## config.mk

```make
export PLATFORM = ihp-sg13g2
export DESIGN_NAME = axi_write_slave
export DESIGN_NICKNAME = d
export VERILOG_FILES = /design/src/rtl/axi_write_pkg.sv /design/src/rtl/axi_burst_addr_gen.sv /design/src/rtl/axi_write_slave.sv
export SDC_FILE = /design/constraint.sdc
export NUM_CORES = 1
export LEC_CHECK = 0
export BUFFER_PORTS_ARGS = -buffer_cell sg13g2_buf_2
export CORE_ASPECT_RATIO = 0.6
export CORE_MARGIN = 30
export CORE_UTILIZATION = 53
export CTS_BUF_LIST = sg13g2_buf_2 sg13g2_buf_4 sg13g2_buf_8
export DETAILED_ROUTE_END_ITERATION = 16
export PLACE_DENSITY = 0.88
export SLEW_MARGIN = 20
export SYNTH_ARGS = -nofsm -noshare
export SYNTH_HDL_FRONTEND = slang
export SYNTH_HIERARCHICAL = 1
export SYNTH_SLANG_ARGS = --single-unit
```

## constraint.sdc

```tcl
create_clock -name ACLK -period 2.4 [get_ports ACLK]
set_input_delay 0.48 -clock ACLK [delete_from_list [all_inputs] [get_ports ACLK]]
set_output_delay 0.48 -clock ACLK [all_outputs]
set_load 0.01 [all_outputs]
```

## src/rtl/axi_write_pkg.sv

```systemverilog
// Shared AXI3 write-side types: burst/response codes, FSM states, captured AW payload.
// Pure declarations; no latency or backpressure of its own.
package axi_write_pkg;

  localparam int ID_W  = 4;
  localparam int LEN_W = 4;

  typedef enum logic [1:0] {
    BURST_FIXED = 2'b00,
    BURST_INCR  = 2'b01,
    BURST_WRAP  = 2'b10,
    BURST_RSVD  = 2'b11
  } burst_e;

  typedef enum logic [1:0] {
    RESP_OKAY   = 2'b00,
    RESP_EXOKAY = 2'b01,
    RESP_SLVERR = 2'b10,
    RESP_DECERR = 2'b11
  } resp_e;

  typedef enum logic [1:0] {
    ST_IDLE = 2'd0,
    ST_DATA = 2'd1,
    ST_RESP = 2'd2
  } state_e;

  typedef struct packed {
    logic [ID_W-1:0]  id;
    logic [31:0]      addr;
    logic [LEN_W-1:0] len;
    logic [2:0]       size;
    logic [1:0]       burst;
  } aw_t;

  function automatic logic wrap_len_ok(input logic [LEN_W-1:0] len);
    return len inside {4'd1, 4'd3, 4'd7, 4'd15};
  endfunction

endpackage

```

## src/rtl/axi_burst_addr_gen.sv

```systemverilog
// Combinational next-beat byte address for FIXED/INCR/WRAP bursts.
// Zero latency, no flow control; reserved burst type holds the address.
module axi_burst_addr_gen
  import axi_write_pkg::*;
(
  input  logic [31:0]      addr_i,
  input  logic [2:0]       size_i,
  input  logic [LEN_W-1:0] len_i,
  input  logic [1:0]       burst_i,
  output logic [31:0]      next_addr_o
);

  logic [31:0] size_bytes;
  logic [31:0] wrap_mask;

  assign size_bytes = 32'd1 << size_i;
  // Wrap window is (len+1)*size bytes; only power-of-two lengths reach here legally.
  assign wrap_mask  = (({28'd0, len_i} + 32'd1) * size_bytes) - 32'd1;

  always_comb begin
    next_addr_o = addr_i;
    case (burst_i)
      BURST_INCR: next_addr_o = (addr_i & ~(size_bytes - 32'd1)) + size_bytes;
      BURST_WRAP: next_addr_o = (addr_i & ~wrap_mask) | ((addr_i + size_bytes) & wrap_mask);
      default:    next_addr_o = addr_i;
    endcase
  end

endmodule

```

## src/rtl/axi_write_slave.sv

```systemverilog
// AXI3 write slave: one AW at a time, per-beat memory write pulse, one B per burst.
// mem_we one cycle after each accepted beat; B held until BREADY, AW/W stalled meanwhile.
module axi_write_slave
  import axi_write_pkg::*;
#(
  parameter int          buswidth  = 32,
  parameter logic [31:0] BASE_ADDR = 32'h0000_0000,
  parameter int          ADDR_SPAN = 4096
) (
  input  logic                  ACLK,
  input  logic                  ARESETn,
  input  logic [ID_W-1:0]       AWID,
  input  logic [31:0]           AWADDR,
  input  logic [LEN_W-1:0]      AWLEN,
  input  logic [2:0]            AWSIZE,
  input  logic [1:0]            AWBURST,
  input  logic [1:0]            AWLOCK,
  input  logic [3:0]            AWCACHE,
  input  logic [2:0]            AWPROT,
  input  logic                  AWVALID,
  output logic                  AWREADY,
  input  logic [ID_W-1:0]       WID,
  input  logic [buswidth-1:0]   WDATA,
  input  logic [buswidth/8-1:0] WSTRB,
  input  logic                  WLAST,
  input  logic                  WVALID,
  output logic                  WREADY,
  output logic [ID_W-1:0]       BID,
  output logic [1:0]            BRESP,
  output logic                  BVALID,
  input  logic                  BREADY,
  output logic                  mem_we,
  output logic [31:0]           mem_addr,
  output logic [buswidth-1:0]   mem_wdata,
  output logic [buswidth/8-1:0] mem_wstrb
);

  localparam int          STRB_W     = buswidth / 8;
  localparam int          OFF_W      = $clog2(STRB_W);
  localparam logic [31:0] ALIGN_MASK = ~(32'(STRB_W) - 32'd1);

  state_e              state_q;
  aw_t                 aw_q;
  logic [LEN_W-1:0]    cnt_q;
  logic                err_q;
  logic                dec_err_q;
  logic                awready_q;
  logic                wready_q;
  logic                bvalid_q;
  logic [ID_W-1:0]     bid_q;
  logic [1:0]          bresp_q;
  logic                mem_we_q;
  logic [31:0]         mem_addr_q;
  logic [buswidth-1:0] mem_wdata_q;
  logic [STRB_W-1:0]   mem_wstrb_q;

  logic [31:0] addr_d;
  logic        aw_dec_err;
  logic        in_range;
  logic        beat_ok;
  logic        last_beat;
  logic        wlast_bad;
  logic        unused_aw_attr;

  assign unused_aw_attr = ^{AWLOCK, AWCACHE, AWPROT};

  axi_burst_addr_gen u_addr_gen (
    .addr_i      (aw_q.addr),
    .size_i      (aw_q.size),
    .len_i       (aw_q.len),
    .burst_i     (aw_q.burst),
    .next_addr_o (addr_d)
  );

  assign aw_dec_err = (AWBURST == BURST_RSVD) ||
                      (AWSIZE > 3'(OFF_W)) ||
                      ((AWBURST == BURST_WRAP) && !wrap_len_ok(AWLEN));

  // 33-bit compare so a window ending at 2^32 does not wrap to zero.
  assign in_range  = ({1'b0, aw_q.addr} >= {1'b0, BASE_ADDR}) &&
                     ({1'b0, aw_q.addr} <  ({1'b0, BASE_ADDR} + 33'(ADDR_SPAN)));
  assign beat_ok   = !dec_err_q && (WID == aw_q.id) && in_range;
  assign last_beat = (cnt_q == aw_q.len);
  assign wlast_bad = (WLAST != last_beat);

  always_ff @(posedge ACLK or negedge ARESETn) begin
    if (!ARESETn) begin
      state_q     <= ST_IDLE;
      aw_q        <= '0;
      cnt_q       <= '0;
      err_q       <= 1'b0;
      dec_err_q   <= 1'b0;
      awready_q   <= 1'b0;
      wready_q    <= 1'b0;
      bvalid_q    <= 1'b0;
      bid_q       <= '0;
      bresp_q     <= '0;
      mem_we_q    <= 1'b0;
      mem_addr_q  <= '0;
      mem_wdata_q <= '0;
      mem_wstrb_q <= '0;
    end else begin
      mem_we_q <= 1'b0;
      case (state_q)
        ST_IDLE: begin
          awready_q <= 1'b1;
          if (AWVALID && awready_q) begin
            aw_q      <= '{id: AWID, addr: AWADDR, len: AWLEN, size: AWSIZE, burst: AWBURST};
            cnt_q     <= '0;
            err_q     <= aw_dec_err;
            dec_err_q <= aw_dec_err;
            awready_q <= 1'b0;
            wready_q  <= 1'b1;
            state_q   <= ST_DATA;
          end
        end
        ST_DATA: begin
          if (WVALID && wready_q) begin
            if (beat_ok) begin
              mem_we_q    <= 1'b1;
              mem_addr_q  <= aw_q.addr & ALIGN_MASK;
              mem_wdata_q <= WDATA;
              mem_wstrb_q <= WSTRB;
            end
            aw_q.addr <= addr_d;
            cnt_q     <= cnt_q + 4'd1;
            err_q     <= err_q || !beat_ok || wlast_bad;
            // Beat count, not WLAST, closes the burst.
            if (last_beat) begin
              wready_q <= 1'b0;
              bvalid_q <= 1'b1;
              bid_q    <= aw_q.id;
              bresp_q  <= (err_q || !beat_ok || wlast_bad) ? RESP_SLVERR : RESP_OKAY;
              state_q  <= ST_RESP;
            end
          end
        end
        ST_RESP: begin
          if (BREADY) begin
            bvalid_q  <= 1'b0;
            awready_q <= 1'b1;
            state_q   <= ST_IDLE;
          end
        end
        default: state_q <= ST_IDLE;
      endcase
    end
  end

  assign AWREADY   = awready_q;
  assign WREADY    = wready_q;
  assign BVALID    = bvalid_q;
  assign BID       = bid_q;
  assign BRESP     = bresp_q;
  assign mem_we    = mem_we_q;
  assign mem_addr  = mem_addr_q;
  assign mem_wdata = mem_wdata_q;
  assign mem_wstrb = mem_wstrb_q;

endmodule
```

==> metrics.log, run 1 <==
[metrics] period utilization: 0.944
[metrics] Reg2Reg Launch Point: aw_q[3]
[metrics] Slew Viols, Final: 0
[metrics] fraction of synthesized area in multiplexers: 0.0920
[metrics] Tap Cells: 0
[metrics] count of port buffers added during placement: 165
[metrics] endpoint with the worst hold slack: mem_addr[17]
[metrics] relative contribution of sequential cells to total power: 0.394
[metrics] Power Internal: 6.54 mW
[metrics] setup slack on the worst flop-to-flop path: 0.13 ns
[metrics] Setup TNS Final: 0 ns
[metrics] Finish-stage setup viols: 0
[metrics] Fmax achieved: 0.441 GHz
[metrics] worst reg2reg path endpoint: aw_q[37]
[metrics] GP Congestion: 0.581
[metrics] Leak Pwr: 692 nW
[metrics] vias in the first global route: 7559
[metrics] number of buffers created by CTS: 49
[metrics] element type at the critical path start: flip-flop
[metrics] HPWL Detailed: 28700 um
[metrics] remaining design rule violation count: 0
[metrics] placeable core region: 26100 um2
[metrics] drt first pass iters: 6
[metrics] fraction of power spent switching nets: 0.339
[metrics] post-synthesis simple-gate area fraction: 0.244
[metrics] # fillers: 1287
[metrics] depth of the CTS H-tree: 5
[metrics] sequential share of the synthesized area: 0.448
[metrics] fraction of final layout cells sized beyond drive strength 1: 0.205
[metrics] violations in the final reports: fanout limit
[metrics] worst-path fanout max: 8
[metrics] number of max-fanout violations in the final report: 1
[metrics] Boundary Pins: 178
[metrics] max_slew headroom: 0.785
[metrics] worst reg-to-reg path cell count: 12
[metrics] startpoint of the worst hold path: mem_addr[17]
[metrics] global-route wire length before repair: 52600 um
[metrics] Max IR drop VDD: 12.8 mV
[metrics] transition time at the pin with the least slew margin: 0.539 ns
[metrics] Cell Area, Placed: 15700 um2
[metrics] ratio of total power to cell area: 587 nW/um2
[metrics] Row Count: 33
[metrics] Worst Path Arrival: 2.43 ns
[metrics] Starting Density: 0.537
[metrics] area of the mapped netlist: 14000 um2
[metrics] CTS Buffer Depth: 3
[metrics] overall die height: 186 um
[metrics] startpoint-to-endpoint class of the critical path: flip-flop to flip-flop
[metrics] setup repair after global routing missed its margin: no
[metrics] Hold Path Class: flip-flop to flip-flop
[metrics] Clock Root Buffer: sg13g2_buf_8
[metrics] number of instances on the worst hold path: 1
[metrics] insertion delay to the later sink of the worst-skew pair: 0.30 ns
[metrics] growth of design area from synthesis to finish: 20.3%
[metrics] total of warnings raised by yosys: 4
[metrics] via count normalized by instance count: 6.60
[metrics] vias after detailed routing: 7447
[metrics] chip width: 270 um
[metrics] status: complete, but fails checks
[metrics] CTS clk-pin slew, worst paths: 0.02 ns
[metrics] average footprint of a synthesized cell: 16.1 um2
[metrics] remaining global-route overflow: 0
[metrics] pin count of the biggest net entering global routing: 17
[metrics] clock tree from TritonCTS: built
[metrics] net count of the finished layout: 1230
[metrics] endpoint kind of the worst setup timing path: flip-flop
[metrics] combinational family with the most area after synthesis: simple AND/OR/NAND/NOR gates
[metrics] count of state elements after synthesis: 128
[metrics] Total Die Area: 50200 um2
[metrics] Synth cell types: 37
[metrics] number of antenna violations at the first check in global routing: 0
[metrics] time the worst path needs with I/O delays and setup: 2.27 ns
[metrics] leading register cell type out of synthesis: sg13g2_dfrbpq_1
[metrics] GRT Util Overall: 0.0910
[metrics] routed wire length: 35800 um
[metrics] number of instances in the synthesized netlist: 870
[metrics] Sinks on Clock Net: 128
[metrics] combinational share of power: 0.384
[metrics] final hold violation count: 0
[metrics] Fin Clk Skew: 0.00922 ns
[metrics] diode count: 0
[metrics] number of DRC markers in iteration 0: 498
[metrics] summed area of non-filler cells in the final layout: 16800 um2
[metrics] XOR/XNOR share of the synthesized area: 0.0456
[metrics] required time of the worst setup path: 2.57 ns
[metrics] area fraction in compound gates after synthesis: 0.115
[metrics] count of max-cap constraint violations: 0
[metrics] share of total power in the clock network: 0.222
[metrics] post-route ant nets: 0
[metrics] detailed-route wire length per cell: 31.7 um
[metrics] Net Switching: 3.35 mW
[cells in the final DEF, fill, tap and decap left out, types with 24 or more instances in the layout]
master	instances
sg13g2_inv_1	25
sg13g2_dfrbpq_1	128
sg13g2_o21ai_1	47
sg13g2_buf_1	101
sg13g2_xnor2_1	29
sg13g2_nand3_1	86
sg13g2_nor2b_1	34
sg13g2_nor2_1	39
sg13g2_a22oi_1	24
sg13g2_a21o_1	27
sg13g2_buf_8	50
sg13g2_nand2_1	112
sg13g2_buf_2	172
sg13g2_mux2_1	71
sg13g2_a21oi_1	33
[critical path, cell delays in order (launching register included)]
cell and delay (ns):
sg13g2_dfrbpq_1 0.25, sg13g2_buf_1 0.19, sg13g2_buf_1 0.17, sg13g2_mux2_1 0.13, sg13g2_nand3_1 0.09, sg13g2_a21o_2 0.19
sg13g2_a21oi_2 0.11, sg13g2_nand4_1 0.24, sg13g2_nor4_2 0.25, sg13g2_nand4_1 0.21, sg13g2_xnor2_1 0.11, sg13g2_a22oi_1 0.09
sg13g2_o21ai_1 0.10
[through the flow]
stage / instances / setup slack, ns / utilization / hold slack [ns] / total power, mW
after floorplan: 872 / 0.560 / - / 0.263 / 6.48
after global placement: 1077 / 0.245 / 0.600 / 0.264 / 7.38
after detailed placement: 1077 / 0.218 / 0.600 / 0.266 / 7.51
after CTS: 1126 / 0.201 / 0.645 / 0.273 / 9.72
after global routing: 1128 / 0.0183 / 0.645 / 0.282 / 10.3
final: 1128 / 0.134 / 0.645 / 0.270 / 9.90
[power by group through the flow]
stage / registers [mW] / clock network (mW) / logic (mW)
2_1_floorplan: 3.82 / 0 / 2.65
3_3_place_gp: 3.89 / 0 / 3.50
3_5_place_dp: 3.91 / 0 / 3.60
4_1_cts: 3.90 / 2.20 / 3.63
5_1_grt: 3.94 / 2.31 / 4.06
6_report: 3.90 / 2.20 / 3.80
[cell type report]
cell class                 count  area, um2  area share
multi-input combinational    649       6950       0.412
sequential                   128       6270       0.372
timing repair buffer         274       2320       0.138
clock buffer                  49       1160      0.0686
inverter                      25        136     0.00808
tie                            3       21.8     0.00129
[how the worst max path moves through the flow]
stage	startpoint	to	slack, ns
floorplan	aw_q[3]	aw_q[37]	0.56
global placement	aw_q[5]	aw_q[15]	0.25
detailed placement	aw_q[3]	aw_q[37]	0.22
CTS	aw_q[3]	aw_q[37]	0.20
global route	aw_q[3]	aw_q[37]	0.02
finish	aw_q[3]	aw_q[37]	0.13
[repair_timing]
item,in CTS,in global routing
resized for setup,0,1
hold buffers,0,0
setup buffers,0,2
endpoints found under the setup margin,0,3
[flip-flops by register name, indices dropped and copies added, names as in the netlist]
register	flops
aw_q	45
WREADY	1
mem_we	1
cnt_q	4
BRESP	1
BVALID	1
mem_wstrb	4
state_q	2
mem_addr	30
BID	4
dec_err_q	1
err_q	1
AWREADY	1
mem_wdata	32
[synth_stat cells, types with 2 or more instances]
cell type        instances  area, um2
sg13g2_a221oi_1         17        247
sg13g2_and4_1            4       58.1
sg13g2_buf_2            17        154
sg13g2_mux2_1           71       1290
sg13g2_buf_8             5        118
sg13g2_or3_1             2       25.4
sg13g2_nor2_1           40        290
sg13g2_buf_4             7        102
sg13g2_nand3_1          86        780
sg13g2_and2_1           15        136
sg13g2_dfrbpq_1        128       6270
sg13g2_nor4_1           14        152
sg13g2_a22oi_1          24        260
sg13g2_nor2b_1          34        308
sg13g2_nand2b_1          7       63.5
sg13g2_a21o_1           27        343
sg13g2_a21oi_1          33        299
sg13g2_nand2_1         112        813
sg13g2_o21ai_1          47        426
sg13g2_nand3b_1         10        127
sg13g2_and3_1            8        102
sg13g2_inv_1            25        136
sg13g2_nor4_2            2       43.5
sg13g2_or4_1             4       58.1
sg13g2_nand4_1          12        131
sg13g2_or2_1             7       63.5
sg13g2_xor2_1           15        218
sg13g2_nor3_1           23        209
sg13g2_buf_1            38        276
sg13g2_xnor2_1          29        421
[metal layers]
layer | GRT usage | up-vias | routed length, um
Metal1 | - | 3675 | -
Metal4 | 0.000878 | 21 | 1160
Metal5 | 0 | - | 170
Metal2 | 0.202 | 3455 | 16900
Metal3 | 0.165 | 296 | 17500
[cell families (layout without fill, tap and decap cells)]
group                     after synthesis  in the layout
and+or+nand+nor                       384            384
AOI/OAI and AO/OA                     150            150
muxes                                  71             71
other                                   1              3
buffers and inverters                  92            348
DFF                                   128            128
xor gates and xnor gates               44             44
(Power assumes the default switching activity.)
==> inputs of run 2 (changes only) <==
--- a/config.mk
+++ b/config.mk
@@ -7,7 +7,7 @@
 export LEC_CHECK = 0
 export BUFFER_PORTS_ARGS = -buffer_cell sg13g2_buf_2
 export CORE_ASPECT_RATIO = 0.6
-export CORE_MARGIN = 30
+export CORE_MARGIN = 20
 export CORE_UTILIZATION = 53
 export CTS_BUF_LIST = sg13g2_buf_2 sg13g2_buf_4 sg13g2_buf_8
 export DETAILED_ROUTE_END_ITERATION = 16
==> run 2 against run 1 <==
Effect of this change:
- the flow still finishes with violations (fanout limit)
- count of clock-buffer cells in the layout unchanged
- maximum frequency decreased by 0.22%
- wire length decreased by 5.8%
- utilization increased by 1.9 points
- total power decreased by 0.30%
- largest cell class unchanged
- largest power group unchanged
==> metrics.log, run 2 (same netlist as run 1, synthesis figures left out) <==
[metrics] status: complete, but fails checks
[metrics] violations in the final reports: fanout limit
[metrics] growth of design area from synthesis to finish: 20.2%
[metrics] placeable core region: 25300 um2 (-3.0%)
[metrics] # fillers: 1211 (-5.9%)
[metrics] depth of the CTS H-tree: 5 (unchanged)
[metrics] period utilization: 0.946 (+0.00209)
[metrics] delay of the slowest cell on the worst path: 0.27 ns (+0.02 ns)
[metrics] drt first pass iters: 5 (-1)
[metrics] Power Total: 9.87 mW (-0.30%)
[metrics] number of antenna violations at the first check in global routing: 0 (unchanged)
[metrics] Hold Path Class: flip-flop to flip-flop
[metrics] number of max-fanout violations in the final report: 1 (unchanged)
[metrics] Slew Viols, Final: 0 (unchanged)
[metrics] CP Buf/Inv Count: 3 (+1)
[metrics] HPWL Detailed: 27000 um (-6.0%)
[metrics] endpoint kind of the worst setup timing path: flip-flop
[metrics] largest delay contributor family on the critical path: simple AND/OR/NAND/NOR gates
[metrics] required time of the worst setup path: 2.57 ns (about the same)
[metrics] setup repair after global routing missed its margin: no
[metrics] worst-path fanout max: 8 (unchanged)
[metrics] remaining design rule violation count: 0 (unchanged)
[metrics] net count of the finished layout: 1227 (-0.24%)
[metrics] Max IR drop VDD: 10.3 mV (-20%)
[metrics] post-route ant nets: 0 (unchanged)
[metrics] routed wire length: 33700 um (-5.8%)
[metrics] CTS clk-pin slew, worst paths: 0.02 ns (about the same)
[metrics] pin count of the biggest net entering global routing: 17 (unchanged)
[metrics] transition time at the pin with the least slew margin: 0.442 ns (-0.0971 ns)
[metrics] Largest register FFs: 45 (unchanged)
[metrics] Starting Density: 0.553 (+0.0168)
[metrics] Row Count: 32 (-3.0%)
[metrics] Tap Cells: 0 (unchanged)
[metrics] Biggest register: aw_q
[metrics] cells along the critical path: buf_2, buf_1, nor2b_1, and4_1, a221oi_1, buf_2, a21o_1, a21o_1, a22oi_1, nand3b_1, or2_1, a221oi_1, nand2_1, nand3_1
[metrics] vias in the first global route: 7480 (-1.0%)
[metrics] Setup TNS Final: 0 ns (unchanged)
[metrics] most frequent standard cell in the layout excluding fill and tap cells: sg13g2_buf_2
[metrics] setup slack on the worst flop-to-flop path: 0.13 ns (about the same)
[metrics] Worst Path Arrival: 2.44 ns (about the same)
[metrics] global-route wire length before repair: 51400 um (-2.3%)
[metrics] Total Die Area: 41500 um2 (-17%)
[metrics] footprint of the flip-flops and latches: 6270 um2 (unchanged)
[metrics] chip width: 250 um (-7.4%)
[metrics] max_slew headroom: 0.824 (+0.0387)
[metrics] remaining global-route overflow: 0 (unchanged)
[metrics] GRT Util Overall: 0.105 (+0.0139)
[metrics] fraction of final layout cells sized beyond drive strength 1: 0.212 (+0.00766)
[metrics] vias after detailed routing: 7337 (-1.5%)
[metrics] clock tree from TritonCTS: built
[metrics] final hold violation count: 0 (unchanged)
[metrics] Boundary Pins: 178 (unchanged)
[metrics] Leak Pwr: 648 nW (-6.4%)
[metrics] cell with the biggest individual delay on the critical path: sg13g2_dfrbpq_1
[metrics] Sinks on Clock Net: 128 (unchanged)
[metrics] CTS Buffer Depth: 3 (unchanged)
[metrics] hold_buf cts: 0 (unchanged)
[metrics] time the worst path needs with I/O delays and setup: 2.27 ns (+0.00502 ns)
[metrics] via count normalized by instance count: 6.52 (-1.2%)
[metrics] GP Congestion: 0.578 (-0.50%)
[metrics] ratio of total power to cell area: 586 nW/um2 (-0.19%)
[metrics] Fin Clk Skew: 0.00849 ns (-0.000729 ns)
[metrics] startpoint-to-endpoint class of the critical path: flip-flop to flip-flop
[metrics] Fmax achieved: 0.440 GHz (-0.22%)
[metrics] count of max-cap constraint violations: 0 (unchanged)
[metrics] share of the core filled with cells: 0.665 (+0.0195)
[metrics] number of DRC markers in iteration 0: 559 (+12%)
[metrics] Clock Root Buffer: sg13g2_buf_8
[metrics] area of the multi-input gates: 6940 um2 (about the same)
[metrics] element type at the critical path start: flip-flop
[metrics] commonest cells after routing, fill and taps aside: sg13g2_buf_2 (181), sg13g2_dfrbpq_1 (128), sg13g2_nand2_1 (112)
[metrics] count of port buffers added during placement: 165 (unchanged)
[metrics] detailed-route wire length per cell: 29.9 um (-5.6%)
[metrics] Finish-stage setup viols: 0 (unchanged)
[metrics] number of buffers created by CTS: 49 (unchanged)
[metrics] diode count: 0 (unchanged)
[metrics] insertion delay to the later sink of the worst-skew pair: 0.30 ns (about the same)
[metrics] overall die height: 166 um (-11%)
-- run 2: changes by cell type in the layout (fill, tap and decap cells not counted) --
cell	delta
sg13g2_buf_1	-12
sg13g2_buf_2	+9
sg13g2_buf_4	+1
sg13g2_buf_8	-1
sg13g2_nor2_1	+1
sg13g2_nor2_2	-1
-- run 2: final timing paths --
| path | to | start | depth (start not counted) |
|---|---|---|---|
| setup / recovery | aw_q[15] | aw_q[4] | 14 |
| min in group asynchronous | mem_addr[18] | ARESETn | 2 |
| hold reg to reg | mem_addr[30] | mem_addr[30] | 1 |
| max in group asynchronous | aw_q[24] | ARESETn | 3 |
| setup reg to reg | aw_q[15] | aw_q[4] | 14 |
| hold / removal | mem_addr[30] | mem_addr[30] | 1 |
-- run 2: timing repair --
item | CTS | global route
setup buffers | 0 | 4
resized for setup | 0 | 1
endpoints found under the setup margin | 0 | 3
-- run 2: final cells by class --
cell class                 instances  area share
clock buffer                      49      0.0687
sequential                       128       0.373
tie                                3     0.00129
timing repair buffer             271       0.137
multi-input combinational        649       0.413
inverter                          25     0.00809
-- run 2: where the power goes --
group | switching (mW) | internal [mW]
sequential | 0.338 | 3.57
combinational | 2.26 | 1.51
clock | 0.710 | 1.49
-- run 2: per-layer routing --
layer / up-vias / wire (um) / GRT usage
Metal1: 3664 / - / -
Metal2: 3388 / 15800 / 0.230
Metal5: - / 164 / 0.00134
Metal4: 13 / 982 / 0.000208
Metal3: 272 / 16700 / 0.191
-- run 2: metrics by stage --
stage	cell area [um2]	setup slack (ns)	std cells	hold slack, ns
6_report	16800	0.129	1125	0.272
3_3_place_gp	15600	0.226	1072	0.264
4_1_cts	16800	0.120	1121	0.274
5_1_grt	16800	0.0141	1125	0.280
2_1_floorplan	14000	0.560	872	0.263
3_5_place_dp	15600	0.141	1072	0.266
